`src/rtl/scan_bridge_pkg.sv`:
```
// scan_bridge shared types: FSM states, chain field offsets, status bit indices.
package scan_bridge_pkg;

    typedef enum logic [1:0] {
        ST_IDLE = 2'd0,
        ST_REQ  = 2'd1,
        ST_DONE = 2'd2
    } state_e;

    localparam int OFF_WEN  = 0;
    localparam int OFF_REN  = 1;
    localparam int OFF_ADDR = 2;

    localparam int STAT_DONE = 0;
    localparam int STAT_TMO  = 1;
    localparam int STAT_OVR  = 2;
    localparam int STAT_N    = 3;

    function automatic int off_wdata(input int aw);
        return aw + 2;
    endfunction

    function automatic int off_rdata(input int aw, input int dw);
        return aw + dw + 2;
    endfunction

    function automatic int off_stat(input int aw, input int dw);
        return aw + 2 * dw + 2;
    endfunction

    function automatic int chain_w(input int aw, input int dw, input int pw);
        return aw + 2 * dw + 2 + STAT_N + pw;
    endfunction

endpackage

```
`src/rtl/scan_shift_chain.sv`:
```
// Serial scan register with parallel load; load has priority over shift.
module scan_shift_chain
    import scan_bridge_pkg::*;
#(
    parameter int W = 8
) (
    input  logic         clk,
    input  logic         rst,
    input  logic         i_load,
    input  logic         i_shift,
    input  logic         i_sin,
    input  logic [W-1:0] i_pin,
    output logic         o_sout,
    output logic [W-1:0] o_pout
);

    logic [W-1:0] r_chain;

    always_ff @(posedge clk or posedge rst) begin
        if (rst) begin
            r_chain <= '0;
        end else if (i_load) begin
            r_chain <= i_pin;
        end else if (i_shift) begin
            r_chain <= {i_sin, r_chain[W-1:1]};
        end
    end

    assign o_sout = r_chain[0];
    assign o_pout = r_chain;

endmodule

```
`src/rtl/scan_bridge.sv`:
```
// Scan-chain command bridge to a valid/ready static memory port.
// Define SCAN_BRIDGE_PARITY_EN to add an even-parity MSB to the chain.
module scan_bridge
    import scan_bridge_pkg::*;
#(
    parameter int ADDR_W      = 16,
    parameter int DATA_W      = 16,
    parameter int TIMEOUT_CYC = 256
) (
    input  logic              clk,
    input  logic              rst,
    input  logic              scan_shift_en,
    input  logic              scan_data_in,
    output logic              scan_data_out,
    input  logic              scan_load_chain,
    input  logic              scan_load_chip,
    output logic              static_wen,
    output logic              static_ren,
    output logic [ADDR_W-1:0] static_addr,
    output logic [DATA_W-1:0] static_wdata,
    output logic              static_valid,
    input  logic              static_ready,
    input  logic [DATA_W-1:0] static_rdata
);

`ifdef SCAN_BRIDGE_PARITY_EN
    localparam int PAR_W = 1;
`else
    localparam int PAR_W = 0;
`endif

    localparam int CHAIN_W = chain_w(ADDR_W, DATA_W, PAR_W);
    localparam int O_WD    = off_wdata(ADDR_W);
    localparam int O_RD    = off_rdata(ADDR_W, DATA_W);
    localparam int O_ST    = off_stat(ADDR_W, DATA_W);
    localparam int CMD_W   = O_RD;
    localparam int CNT_W   = (TIMEOUT_CYC > 0) ? $clog2(TIMEOUT_CYC + 1) : 1;
    localparam logic [CNT_W-1:0] CNT_LAST =
        CNT_W'((TIMEOUT_CYC > 0) ? TIMEOUT_CYC - 1 : 0);

    state_e              r_state;
    state_e              w_state_nxt;
    logic                r_wen;
    logic                r_ren;
    logic [ADDR_W-1:0]   r_addr;
    logic [DATA_W-1:0]   r_wdata;
    logic [DATA_W-1:0]   r_rdata;
    logic                r_done;
    logic                r_tmo;
    logic                r_ovr;
    logic [CNT_W-1:0]    r_cnt;

    logic [CHAIN_W-1:0]  w_chain;
    logic [CHAIN_W-1:0]  w_pin;
    logic                w_par_ok;
    logic                w_latch;
    logic                w_launch;
    logic                w_reject;
    logic                w_busy_ld;
    logic                w_ready_hit;
    logic                w_tmo_hit;
    logic                w_unused;

    always_comb begin
        w_pin = '0;
        w_pin[OFF_WEN]                = r_wen;
        w_pin[OFF_REN]                = r_ren;
        w_pin[OFF_ADDR +: ADDR_W]     = r_addr;
        w_pin[O_WD +: DATA_W]         = r_wdata;
        w_pin[O_RD +: DATA_W]         = r_rdata;
        w_pin[O_ST + STAT_DONE]       = r_done;
        w_pin[O_ST + STAT_TMO]        = r_tmo;
        w_pin[O_ST + STAT_OVR]        = r_ovr;
`ifdef SCAN_BRIDGE_PARITY_EN
        w_pin[CHAIN_W-1] = ^{r_wdata, r_addr, r_ren, r_wen};
`endif
    end

    scan_shift_chain #(
        .W(CHAIN_W)
    ) u_chain (
        .clk     (clk),
        .rst     (rst),
        .i_load  (scan_load_chain),
        .i_shift (scan_shift_en),
        .i_sin   (scan_data_in),
        .i_pin   (w_pin),
        .o_sout  (scan_data_out),
        .o_pout  (w_chain)
    );

    // Readback-only fields of the chain never feed the command path.
    assign w_unused = ^w_chain[CHAIN_W-1:CMD_W];

`ifdef SCAN_BRIDGE_PARITY_EN
    assign w_par_ok = ~(^w_chain[CMD_W-1:0] ^ w_chain[CHAIN_W-1]);
`else
    assign w_par_ok = 1'b1;
`endif

    assign w_latch     = (r_state == ST_IDLE) & scan_load_chip & w_par_ok;
    assign w_launch    = w_latch & (w_chain[OFF_WEN] | w_chain[OFF_REN]);
    assign w_reject    = (r_state == ST_IDLE) & scan_load_chip & ~w_par_ok;
    assign w_busy_ld   = (r_state != ST_IDLE) & scan_load_chip;
    assign w_ready_hit = (r_state == ST_REQ) & static_ready;
    assign w_tmo_hit   = (TIMEOUT_CYC > 0) & (r_state == ST_REQ) &
                         ~static_ready & (r_cnt >= CNT_LAST);

    always_ff @(posedge clk or posedge rst) begin
        if (rst) begin
            r_state <= ST_IDLE;
        end else begin
            r_state <= w_state_nxt;
        end
    end

    always_comb begin
        w_state_nxt = r_state;
        unique case (r_state)
            ST_IDLE: if (w_launch) w_state_nxt = ST_REQ;
            ST_REQ:  if (w_ready_hit | w_tmo_hit) w_state_nxt = ST_DONE;
            ST_DONE: w_state_nxt = ST_IDLE;
            default: w_state_nxt = ST_IDLE;
        endcase
    end

    // Write wins when both command bits are set.
    always_comb begin
        static_valid = (r_state == ST_REQ);
        static_wen   = r_wen;
        static_ren   = r_ren & ~r_wen;
        static_addr  = r_addr;
        static_wdata = r_wdata;
    end

    always_ff @(posedge clk or posedge rst) begin
        if (rst) begin
            r_wen   <= 1'b0;
            r_ren   <= 1'b0;
            r_addr  <= '0;
            r_wdata <= '0;
            r_rdata <= '0;
            r_done  <= 1'b0;
            r_tmo   <= 1'b0;
            r_ovr   <= 1'b0;
            r_cnt   <= '0;
        end else begin
            if (w_latch) begin
                r_wen   <= w_chain[OFF_WEN];
                r_ren   <= w_chain[OFF_REN];
                r_addr  <= w_chain[OFF_ADDR +: ADDR_W];
                r_wdata <= w_chain[O_WD +: DATA_W];
            end
            if (w_busy_ld | w_reject) begin
                r_ovr <= 1'b1;
            end
            if (r_state == ST_REQ) begin
                if (r_cnt != '1) begin
                    r_cnt <= r_cnt + CNT_W'(1);
                end
                if (w_ready_hit & r_ren & ~r_wen) begin
                    r_rdata <= static_rdata;
                end
                if (w_tmo_hit) begin
                    r_tmo <= 1'b1;
                end
            end
            if (r_state == ST_DONE) begin
                r_done <= 1'b1;
            end
            if (w_launch) begin
                r_done <= 1'b0;
                r_tmo  <= 1'b0;
                r_ovr  <= 1'b0;
                r_cnt  <= '0;
            end
        end
    end

endmodule

```
`config.mk`:
```
export PLATFORM = ihp-sg13g2
export DESIGN_NAME = scan_bridge
export DESIGN_NICKNAME = d
export VERILOG_FILES = /design/src/rtl/scan_bridge_pkg.sv /design/src/rtl/scan_shift_chain.sv /design/src/rtl/scan_bridge.sv
export SDC_FILE = /design/constraint.sdc
export NUM_CORES = 1
export LEC_CHECK = 0
export BUFFER_PORTS_ARGS = -buffer_cell sg13g2_buf_2
export CORE_UTILIZATION = 40
export CTS_CLUSTER_DIAMETER = 50
export CTS_CLUSTER_SIZE = 8
export DETAILED_ROUTE_END_ITERATION = 16
export PLACE_DENSITY_LB_ADDON = 0.25
export SETUP_SLACK_MARGIN = 0.15
export SLEW_MARGIN = 5
export SYNTH_ARGS = -nofsm -noshare
export SYNTH_HDL_FRONTEND = slang
export SYNTH_SLANG_ARGS = --single-unit
```
`constraint.sdc`:
```
create_clock -name clk -period 2.5 [get_ports clk]
set_input_delay 0.125 -clock clk [delete_from_list [all_inputs] [get_ports clk]]
set_output_delay 0.125 -clock clk [all_outputs]
set_load 0.01 [all_outputs]
```
==> results of run 1 <==
[routing by layer]
| metal | part of all wire [%] | vias to the layer above | global-route usage [%] |
|---|---|---|---|
| Metal2 | 55 | 1626 | 15.0 |
| Metal3 | 44 | 19 | 9.74 |
| Metal5 | 0 | - | 0 |
| Metal1 | - | 2064 | - |
| Metal4 | 0.76 | 0 | 0 |
[final timing paths]
| path | startpoint | slack, ps | cells after the start | to |
|---|---|---|---|---|
| worst max-delay path | r_state[1] | 1160 | 6 | r_rdata[0] |
| worst min-delay path | scan_load_chip | 20 | 3 | r_ovr |
| worst max register to register | r_state[1] | 1160 | 6 | r_rdata[0] |
| worst min register to register | r_rdata[2] | 280 | 2 | u_chain.o_pout[36] |
| max in group asynchronous | rst | 1770 | 5 | static_addr[9] |
| min in group asynchronous | rst | 100 | 2 | r_rdata[15] |
[tightest hold or removal path, cell delays in order]
cell and delay (ps):
buf_2 70, nor2b_1 70, a21o_1 80
[power by group through the flow]
stage / sequential, W / combinational [W] / clock (W)
floorplan: 0.00256 / 0.0000798 / 0
global placement: 0.00255 / 0.000115 / 0
detailed placement: 0.00255 / 0.000117 / 0
CTS: 0.00253 / 0.000135 / 0.00267
global route: 0.00253 / 0.000149 / 0.00277
finish: 0.00253 / 0.000133 / 0.00263
[cells in the final DEF, fill, tap and decap left out, types with 13 or more instances in the layout]
master / n
inv_1: 21
a21oi_1: 60
buf_8: 33
o21ai_1: 59
dfrbpq_1: 117
buf_2: 60
buf_16: 16
nor2b_1: 54
dlygate4sd3_1: 19
buf_1: 58
mux2_1: 53
nor2_1: 13
nand2_1: 58
[stage by stage]
| stage | cells | total power (W) |
|---|---|---|
| floorplan | 482 | 0.00264 |
| global placement | 566 | 0.00267 |
| detailed placement | 566 | 0.00267 |
| CTS | 644 | 0.00534 |
| global route | 645 | 0.00545 |
| finish | 645 | 0.00530 |
[area by class of cell]
class | instances | area [um^2]
Timing Repair Buffer | 137 | 1280
Clock buffer | 49 | 1500
Fill cell | 1275 | 11300
Clock inverter | 11 | 59.9
Inverter | 11 | 72.6
Sequential cell | 117 | 5730
Multi-Input combinational cell | 320 | 3300
[cells by family (layout without fill, tap and decap cells)]
group | after synthesis | count (layout)
xor gates and xnor gates | 1 | 1
and+or+nand+nor | 143 | 143
muxes | 53 | 53
buffers and inverters | 45 | 208
DFF | 117 | 117
AOI/OAI and AO/OA | 123 | 123
[sequential cells by signal (all words and copies together) (netlist names)]
register        cells
r_rdata            16
r_tmo               1
r_cnt               9
r_ren               1
u_chain.o_pout     53
r_ovr               1
r_state             2
static_wdata       16
static_wen          1
static_addr        16
r_done              1
==> flow_metrics.py, run 1 <==
metrics = {
    "route": {
        "drc": 0,
        "drt_wl_total_um": 15300,
        "viasPerCell": 5.75,
        "antenna_left": 0,
        "wl_metal4_um": 116,
        "dr_wl_metal3_um": 6770,
        "drt_iter0_markers": 173,
        "route.vias.total": 3709,
        "dr.pass1.iters": 4,
        "wl_metal2_um": 8420,
        "post_drt_wl_per_cell_um": 23.7,
    },
    "timing": {
        "hold_slack_ps": 22.3,
        "fin_crit_sh_pct": 53.4,
        "period_needed_ps": 1340,
        "max_freq_mhz": 749,
        "finClkSkew_ps": 3.63,
        "drv_slew": 0,
        "tns_ps": 0,
        "finalHoldViolCount": 0,
        "setup_viol": 0,
        "rsz0062_at_grt": "false",
        "timing.final.ws_setup_ps": 1160,
        "drv_fanout": 1,
        "relSlewSlack_pct": 85.6,
        "worst-slew-pin-transition_ps": 362,
    },
    "place": {
        "io_buffer_count": 58,
        "dpl_cell_area_um2": 10100,
        "pre_cts_ws_ps": 1160,
        "dpl.hpwl_um": 10900,
        "globalplace.congestion": 0.465,
    },
    "clocking": {
        "cts_buffer_depth": 3,
        "path_clk_slew_ps": 20,
        "htreeDepth": 5,
        "postCtsSetupBuffers": 0,
        "numCtsBuffers": 49,
        "post_cts_resize_count": 0,
        "insertion_delay_ps": 360,
        "numClockSinks": 117,
        "hold_buffers": 18,
        "root_buffer": "buf_8",
        "cts_tree": "built",
    },
    "global_route": {
        "grt_max_degree": 17,
        "grt_util_all_layers_pct": 6.05,
        "grt_pass1_wl_um": 25200,
        "grt_pass1_vias": 3993,
        "antenna_found_initial": 0,
        "grt_overflow": 0,
    },
    "floorplan": {
        "start_util_pct": 40.8,
        "pin_count": 59,
        "die_w_um": 189,
        "num_rows": 40,
        "tapCellCount": 0,
        "core_area_um2": 23200,
        "die_h_um": 189,
        "die_area_um2": 35700,
    },
    "critical_path": {
        "crit_chain": "nand2b_1 > inv_8 > and3_1 > buf_1 > buf_1 > mux2_1",
        "crit_path_end_kind": "flop",
        "required_ps": 2740,
        "cp.arrival_ps": 1580,
        "critical_path.max_stage_delay_ps": 250,
        "crit_type": "reg2reg",
        "crit_slowest_cell": "buf_1",
        "path_buf_inv": 3,
        "path_common_cell": "buf_1",
        "start_kind": "flop",
        "crit_family": "buffers and inverters",
        "path_max_fanout": 8,
    },
    "power": {
        "peakVddDrop_mv": 12.0,
        "internal-power_w": 0.00449,
        "comb_power_share_pct": 2.5,
        "p_switching_w": 0.000807,
        "seqPwrFrac_pct": 47.8,
        "sw_frac_of_total_pct": 15.2,
        "powerDensity_nw_per_um2": 444,
        "clock_power_share_pct": 49.7,
        "static-leakage-power_nw": 796,
    },
    "synthesis": {
        "synth_comb_area_leader": "simple AND/OR/NAND/NOR gates",
        "yosysWarningCount": 1,
        "synth_cells": 482,
        "yosys-top-cells-area": "dfrbpq_1 60%, mux2_1 10%, a21oi_1 5.7%, o21ai_1 5.6%, nor2b_1 5.2%",
        "synth.top_cells.by_count": "117 x dfrbpq_1, 60 x a21oi_1, 59 x o21ai_1, 58 x nand2_1, 54 x nor2b_1",
        "muxShareOfSynthArea_pct": 10.1,
        "seq_area_frac_synth_pct": 60.5,
        "synth_top_area_share_pct": 60.5,
        "ys.flop_type": "dfrbpq_1",
        "yosys.cell_types.count": 26,
        "synth-xor-area-share_pct": 0.153,
        "syn-cell-area_um2": 9470,
        "yosysMostFrequentCell": "dfrbpq_1",
        "synthSimpleGateAreaFrac_pct": 12.6,
        "synth-compound-area-share_pct": 11.9,
        "yosys.area.top_type": "dfrbpq_1",
        "synth.avg_cell_area_um2": 19.7,
        "synth_nets": 505,
        "synth.ff_latch_count": 117,
    },
    "final_layout": {
        "n_antenna_cell": 0,
        "nets": 659,
        "areaGrowthSynthToFinish_pct": 26.0,
        "fin_util_pct": 51.4,
        "fin_area_um2": 11900,
        "drive_gt1_share_pct": 17.1,
    },
    "run": {
        "maxCapViolCount": 0,
    },
    "min_path": {
        "min_path_type": "in2reg",
    },
    "run_status": {
        "violations": "fanout limit",
        "status": "complete, but fails checks",
    },
}
(Power assumes the default switching activity.)
==> run 2: changes to the inputs <==
Clock period 2.5 ns to 1.1 ns, I/O delays scaled along.
==> flow_metrics.py, run 2 (synthesized netlist as in run 1, its figures left out) <==
metrics = {
    "floorplan": {
        "start_util_pct": 40.8,
        "die_w_um": 189,
        "die_area_um2": 35700,
        "core_area_um2": 23200,
        "num_rows": 40,
        "tapCellCount": 0,
        "die_h_um": 189,
        "pin_count": 59,
    },
    "route": {
        "drt_wl_total_um": 15300,
        "dr.pass1.iters": 4,
        "drt_iter0_markers": 175,
        "route.vias.total": 3815,
        "post_drt_wl_per_cell_um": 22.5,
        "antenna_left": 0,
        "drc": 0,
        "viasPerCell": 5.59,
    },
    "timing": {
        "drv_slew": 0,
        "period_needed_ps": 979,
        "max_freq_mhz": 1020,
        "fin_crit_sh_pct": 89.0,
        "finalHoldViolCount": 0,
        "finClkSkew_ps": 3.43,
        "tns_ps": 0,
        "hold_slack_ps": 11.7,
        "worst-slew-pin-transition_ps": 237,
        "setup_viol": 0,
        "relSlewSlack_pct": 90.6,
        "rsz0062_at_grt": "true",
        "drv_fanout": 1,
    },
    "critical_path": {
        "required_ps": 1340,
        "crit_slowest_cell": "dfrbpq_2",
        "cp.arrival_ps": 1220,
        "start_kind": "flop",
        "crit_type": "reg2reg",
        "critical_path.max_stage_delay_ps": 180,
        "path_common_cell": "buf_8",
        "crit_path_end_kind": "flop",
        "crit_chain": "nand2b_2 > buf_8 > inv_8 > and3_2 > buf_8 > mux2_1",
        "path_max_fanout": 8,
    },
    "global_route": {
        "antenna_found_initial": 0,
        "grt_pass1_wl_um": 25100,
        "grt_max_degree": 17,
        "grt_util_all_layers_pct": 5.98,
        "grt_pass1_vias": 4124,
        "grt_overflow": 0,
    },
    "clocking": {
        "numCtsBuffers": 49,
        "htreeDepth": 5,
        "cts_buffer_depth": 3,
        "cts_tree": "built",
        "path_clk_slew_ps": 20,
        "insertion_delay_ps": 360,
        "root_buffer": "buf_8",
        "numClockSinks": 117,
    },
    "final_layout": {
        "fin_util_pct": 54.0,
        "drive_gt1_share_pct": 23.0,
        "areaGrowthSynthToFinish_pct": 32.3,
        "regArea_um2": 5750,
        "multiInputGateArea_um2": 3320,
        "nets": 696,
        "nFillCells": 1227,
        "n_antenna_cell": 0,
        "largest_register_ffs": 53,
        "layout_common_cells": "108 x dfrbpq_1, 76 x buf_2, 64 x buf_1",
        "instances_no_fill": 682,
        "mostFrequentLayoutCell": "dfrbpq_1",
    },
    "power": {
        "peakVddDrop_mv": 20.5,
        "static-leakage-power_nw": 775,
        "p_total_w": 0.0121,
        "powerDensity_nw_per_um2": 965,
    },
    "place": {
        "globalplace.congestion": 0.471,
        "dp.cells": 580,
        "dpl.hpwl_um": 10600,
        "io_buffer_count": 58,
    },
    "run_status": {
        "violations": "fanout limit",
        "status": "complete, but fails checks",
    },
    "min_path": {
        "min_path_type": "in2reg",
    },
    "run": {
        "maxCapViolCount": 0,
    },
}
-- run 2: changes by cell type in the layout (fill, tap and decap cells not counted), moves of 2 or more --
| cell | previous run | this run |
|---|---|---|
| buf_2 | 60 | 76 |
| dfrbpq_2 | 0 | 9 |
| buf_1 | 58 | 64 |
| dfrbpq_1 | 117 | 108 |
| nor2_1 | 13 | 11 |
| nor2_2 | 0 | 2 |
| buf_8 | 33 | 45 |
-- run 2: worst max-delay path: cells and delay by family, from the launching register on --
kind	cells	cell delay, ps
flip-flops	1	180
AND/OR/NAND/NOR	2	290
multiplexers	1	160
buffers and inverters	3	220
-- run 2: path summary, 6_finish.rpt --
| check | from | to | slack [ps] | cells past startpoint |
|---|---|---|---|---|
| min in group asynchronous | rst | r_rdata[11] | 30 | 3 |
| min | scan_shift_en | u_chain.o_pout[40] | 10 | 4 |
| min reg2reg | r_rdata[3] | u_chain.o_pout[37] | 280 | 2 |
| max | r_state[1] | r_rdata[1] | 120 | 6 |
| max reg2reg | r_state[1] | r_rdata[1] | 120 | 6 |
| max in group asynchronous | rst | static_wdata[9] | 720 | 4 |
-- run 2: layout make-up --
type | instances | area share (%)
multi-input cells | 320 | 26.5
clock inverters | 11 | 0.478
clock buffers | 49 | 12.0
flip-flops and latches | 117 | 45.8
repair buffers | 174 | 14.5
inverters | 11 | 0.622
-- run 2: report_power, final --
group / internal (W) / total (W) / switching [W]
clock: 0.00433 / 0.00598 / 0.00165
combinational: 0.000178 / 0.000359 / 0.000181
sequential: 0.00575 / 0.00576 / 0.0000111
-- run 2: repair_timing --
item                                    CTS  global route
endpoints found under the hold margin    26             0
hold buffers                             20             0
setup buffers                             9            13
gates resized for setup                   8            25
pin swaps                                 1             7
endpoints found under the setup margin   53            63
-- run 2: through the flow --
step	setup slack, ps	cell area, um^2
floorplan	149	9510
global placement	41.6	10300
detailed placement	13.6	10300
CTS	90.9	12300
global route	78.8	12500
finish	121	12500
-- run 2: metal layers --
metal | global-route usage [%] | wire, um
Metal2 | 14.6 | 8440
Metal3 | 9.82 | 6800
Metal4 | 0 | 72
Metal5 | 0 | 0
==> run 3: changes to the inputs <==
Clock period 1.1 ns to 0.8 ns, I/O delays scaled along.
==> flow_metrics.py, run 3 (synthesized netlist as in run 1, its figures left out) <==
metrics = {
    "timing": {
        "worst-slew-pin-transition_ps": 215,
        "tns_ps": -9090,
        "setup_viol": 66,
        "rsz0062_at_grt": "true",
        "drv_slew": 0,
        "fin_crit_sh_pct": 126,
        "timing.final.ws_setup_ps": -207,
        "period_needed_ps": 1010,
        "finClkSkew_ps": 16.3,
        "drv_fanout": 1,
        "finalHoldViolCount": 0,
        "relSlewSlack_pct": 91.4,
        "max_freq_mhz": 993,
    },
    "global_route": {
        "antenna_found_initial": 0,
        "grt_pass1_vias": 4384,
        "grt_util_all_layers_pct": 6.67,
        "grt_max_degree": 17,
        "grt_pass1_wl_um": 27800,
        "grt_overflow": 0,
    },
    "floorplan": {
        "die_area_um2": 35700,
        "pin_count": 59,
        "die_h_um": 189,
        "die_w_um": 189,
        "num_rows": 40,
        "start_util_pct": 40.8,
        "core_area_um2": 23200,
        "tapCellCount": 0,
    },
    "critical_path": {
        "path_max_fanout": 2,
        "crit_chain": "buf_1 > and4_1 > nand4_1 > xnor2_1 > a21o_1",
        "r2r-end": "r_cnt[7]",
        "start_kind": "flop",
        "path_buf_inv": 1,
        "reg2regPathDepth": 5,
        "rr_startpoint": "r_cnt[3]",
        "regToRegSetupSlack_ps": -210,
        "crit_path_end_kind": "flop",
        "crit_type": "reg2reg",
        "crit_slowest_cell": "dfrbpq_1",
        "cp.arrival_ps": 1250,
        "critical_path.max_stage_delay_ps": 180,
        "crit_family": "simple AND/OR/NAND/NOR gates",
        "required_ps": 1050,
    },
    "route": {
        "route.vias.total": 4101,
        "drc": 0,
        "post_drt_wl_per_cell_um": 22.6,
        "drt_iter0_markers": 187,
        "dr.pass1.iters": 4,
        "viasPerCell": 5.38,
        "drt_wl_total_um": 17200,
        "antenna_left": 0,
    },
    "place": {
        "dpl_cell_area_um2": 10900,
        "dpl.hpwl_um": 11300,
        "io_buffer_count": 58,
        "pre_cts_ws_ps": -204,
        "globalplace.congestion": 0.473,
    },
    "run_status": {
        "status": "complete, but fails checks",
        "violations": "fanout limit, setup timing",
    },
    "clocking": {
        "root_buffer": "buf_8",
        "numClockSinks": 117,
        "cts_buffer_depth": 3,
        "path_clk_slew_ps": 20,
        "numCtsBuffers": 49,
        "htreeDepth": 5,
        "insertion_delay_ps": 370,
        "cts_tree": "built",
    },
    "final_layout": {
        "mostFrequentLayoutCell": "buf_1",
        "n_antenna_cell": 0,
        "nets": 775,
        "largest_register_ffs": 53,
        "drive_gt1_share_pct": 30.6,
        "areaGrowthSynthToFinish_pct": 50.8,
        "fin_area_um2": 14300,
        "fin_util_pct": 61.5,
        "layout_common_cells": "108 x buf_1, 95 x buf_8, 79 x dfrbpq_1",
    },
    "min_path": {
        "hold_end": "u_chain.o_pout[16]",
        "whs_path_depth": 4,
        "min_path_type": "in2reg",
        "hp-start": "scan_load_chain",
    },
    "power": {
        "static-leakage-power_nw": 712,
        "peakVddDrop_mv": 24.9,
        "powerDensity_nw_per_um2": 1180,
        "p_total_w": 0.0168,
    },
    "run": {
        "maxCapViolCount": 0,
    },
}
## run 3: through the flow
| stage | instances | hold WS [ps] |
|---|---|---|
| 2_1_floorplan | 482 | 165 |
| 3_3_place_gp | 611 | 230 |
| 3_5_place_dp | 612 | 229 |
| 4_1_cts | 741 | 1.65 |
| 5_1_grt | 762 | 2.50 |
| 6_report | 762 | 13.1 |
## run 3: worst min-delay path, cell delays in order
cell	delay, ps
buf_2	120
buf_8	110
nand2_1	40
o21ai_1	40
## run 3: area by class of cell
class / instances / area, um^2
Clock buffer: 50 / 1510
Clock inverter: 11 / 59.9
Fill cell: 1107 / 8930
Inverter: 11 / 85.3
Multi-Input combinational cell: 320 / 3390
Sequential cell: 117 / 5800
Timing Repair Buffer: 253 / 3440
## run 3: metal layers
layer / share of wire (%) / global-route usage, % / routed length [um] / vias to the layer above
Metal4: 0.79 / 0.0500 / 136 / 0
Metal1: - / - / - / 2289
Metal5: 0 / 0 / 0 / -
Metal2: 57 / 17.0 / 9840 / 1782
Metal3: 42 / 10.3 / 7230 / 30
## run 3: how the worst max path moves through the flow
stage	from	endpoint	cells past startpoint
floorplan	r_state[1]	r_rdata[0]	7
global placement	r_state[1]	r_rdata[9]	7
detailed placement	r_state[1]	r_cnt[5]	7
CTS	r_state[1]	static_valid	6
global route	r_cnt[3]	r_cnt[7]	5
finish	r_cnt[3]	r_cnt[7]	5
## run 3: repair_timing
action                                  in CTS  in global routing
endpoints found under the hold margin       30                  0
hold buffers                                22                  0
pin swaps                                    7                 11
endpoints found under the setup margin     101                112
setup buffers                               46                 21
gates resized for setup                     96                 28
## run 3: where the power goes
| part | switching [W] | total, W | internal, W |
|---|---|---|---|
| clock | 0.00231 | 0.00828 | 0.00597 |
| sequential | 0.0000102 | 0.00793 | 0.00792 |
| combinational | 0.000281 | 0.000616 | 0.000334 |
| total | 0.00260 | 0.0168 | 0.0142 |
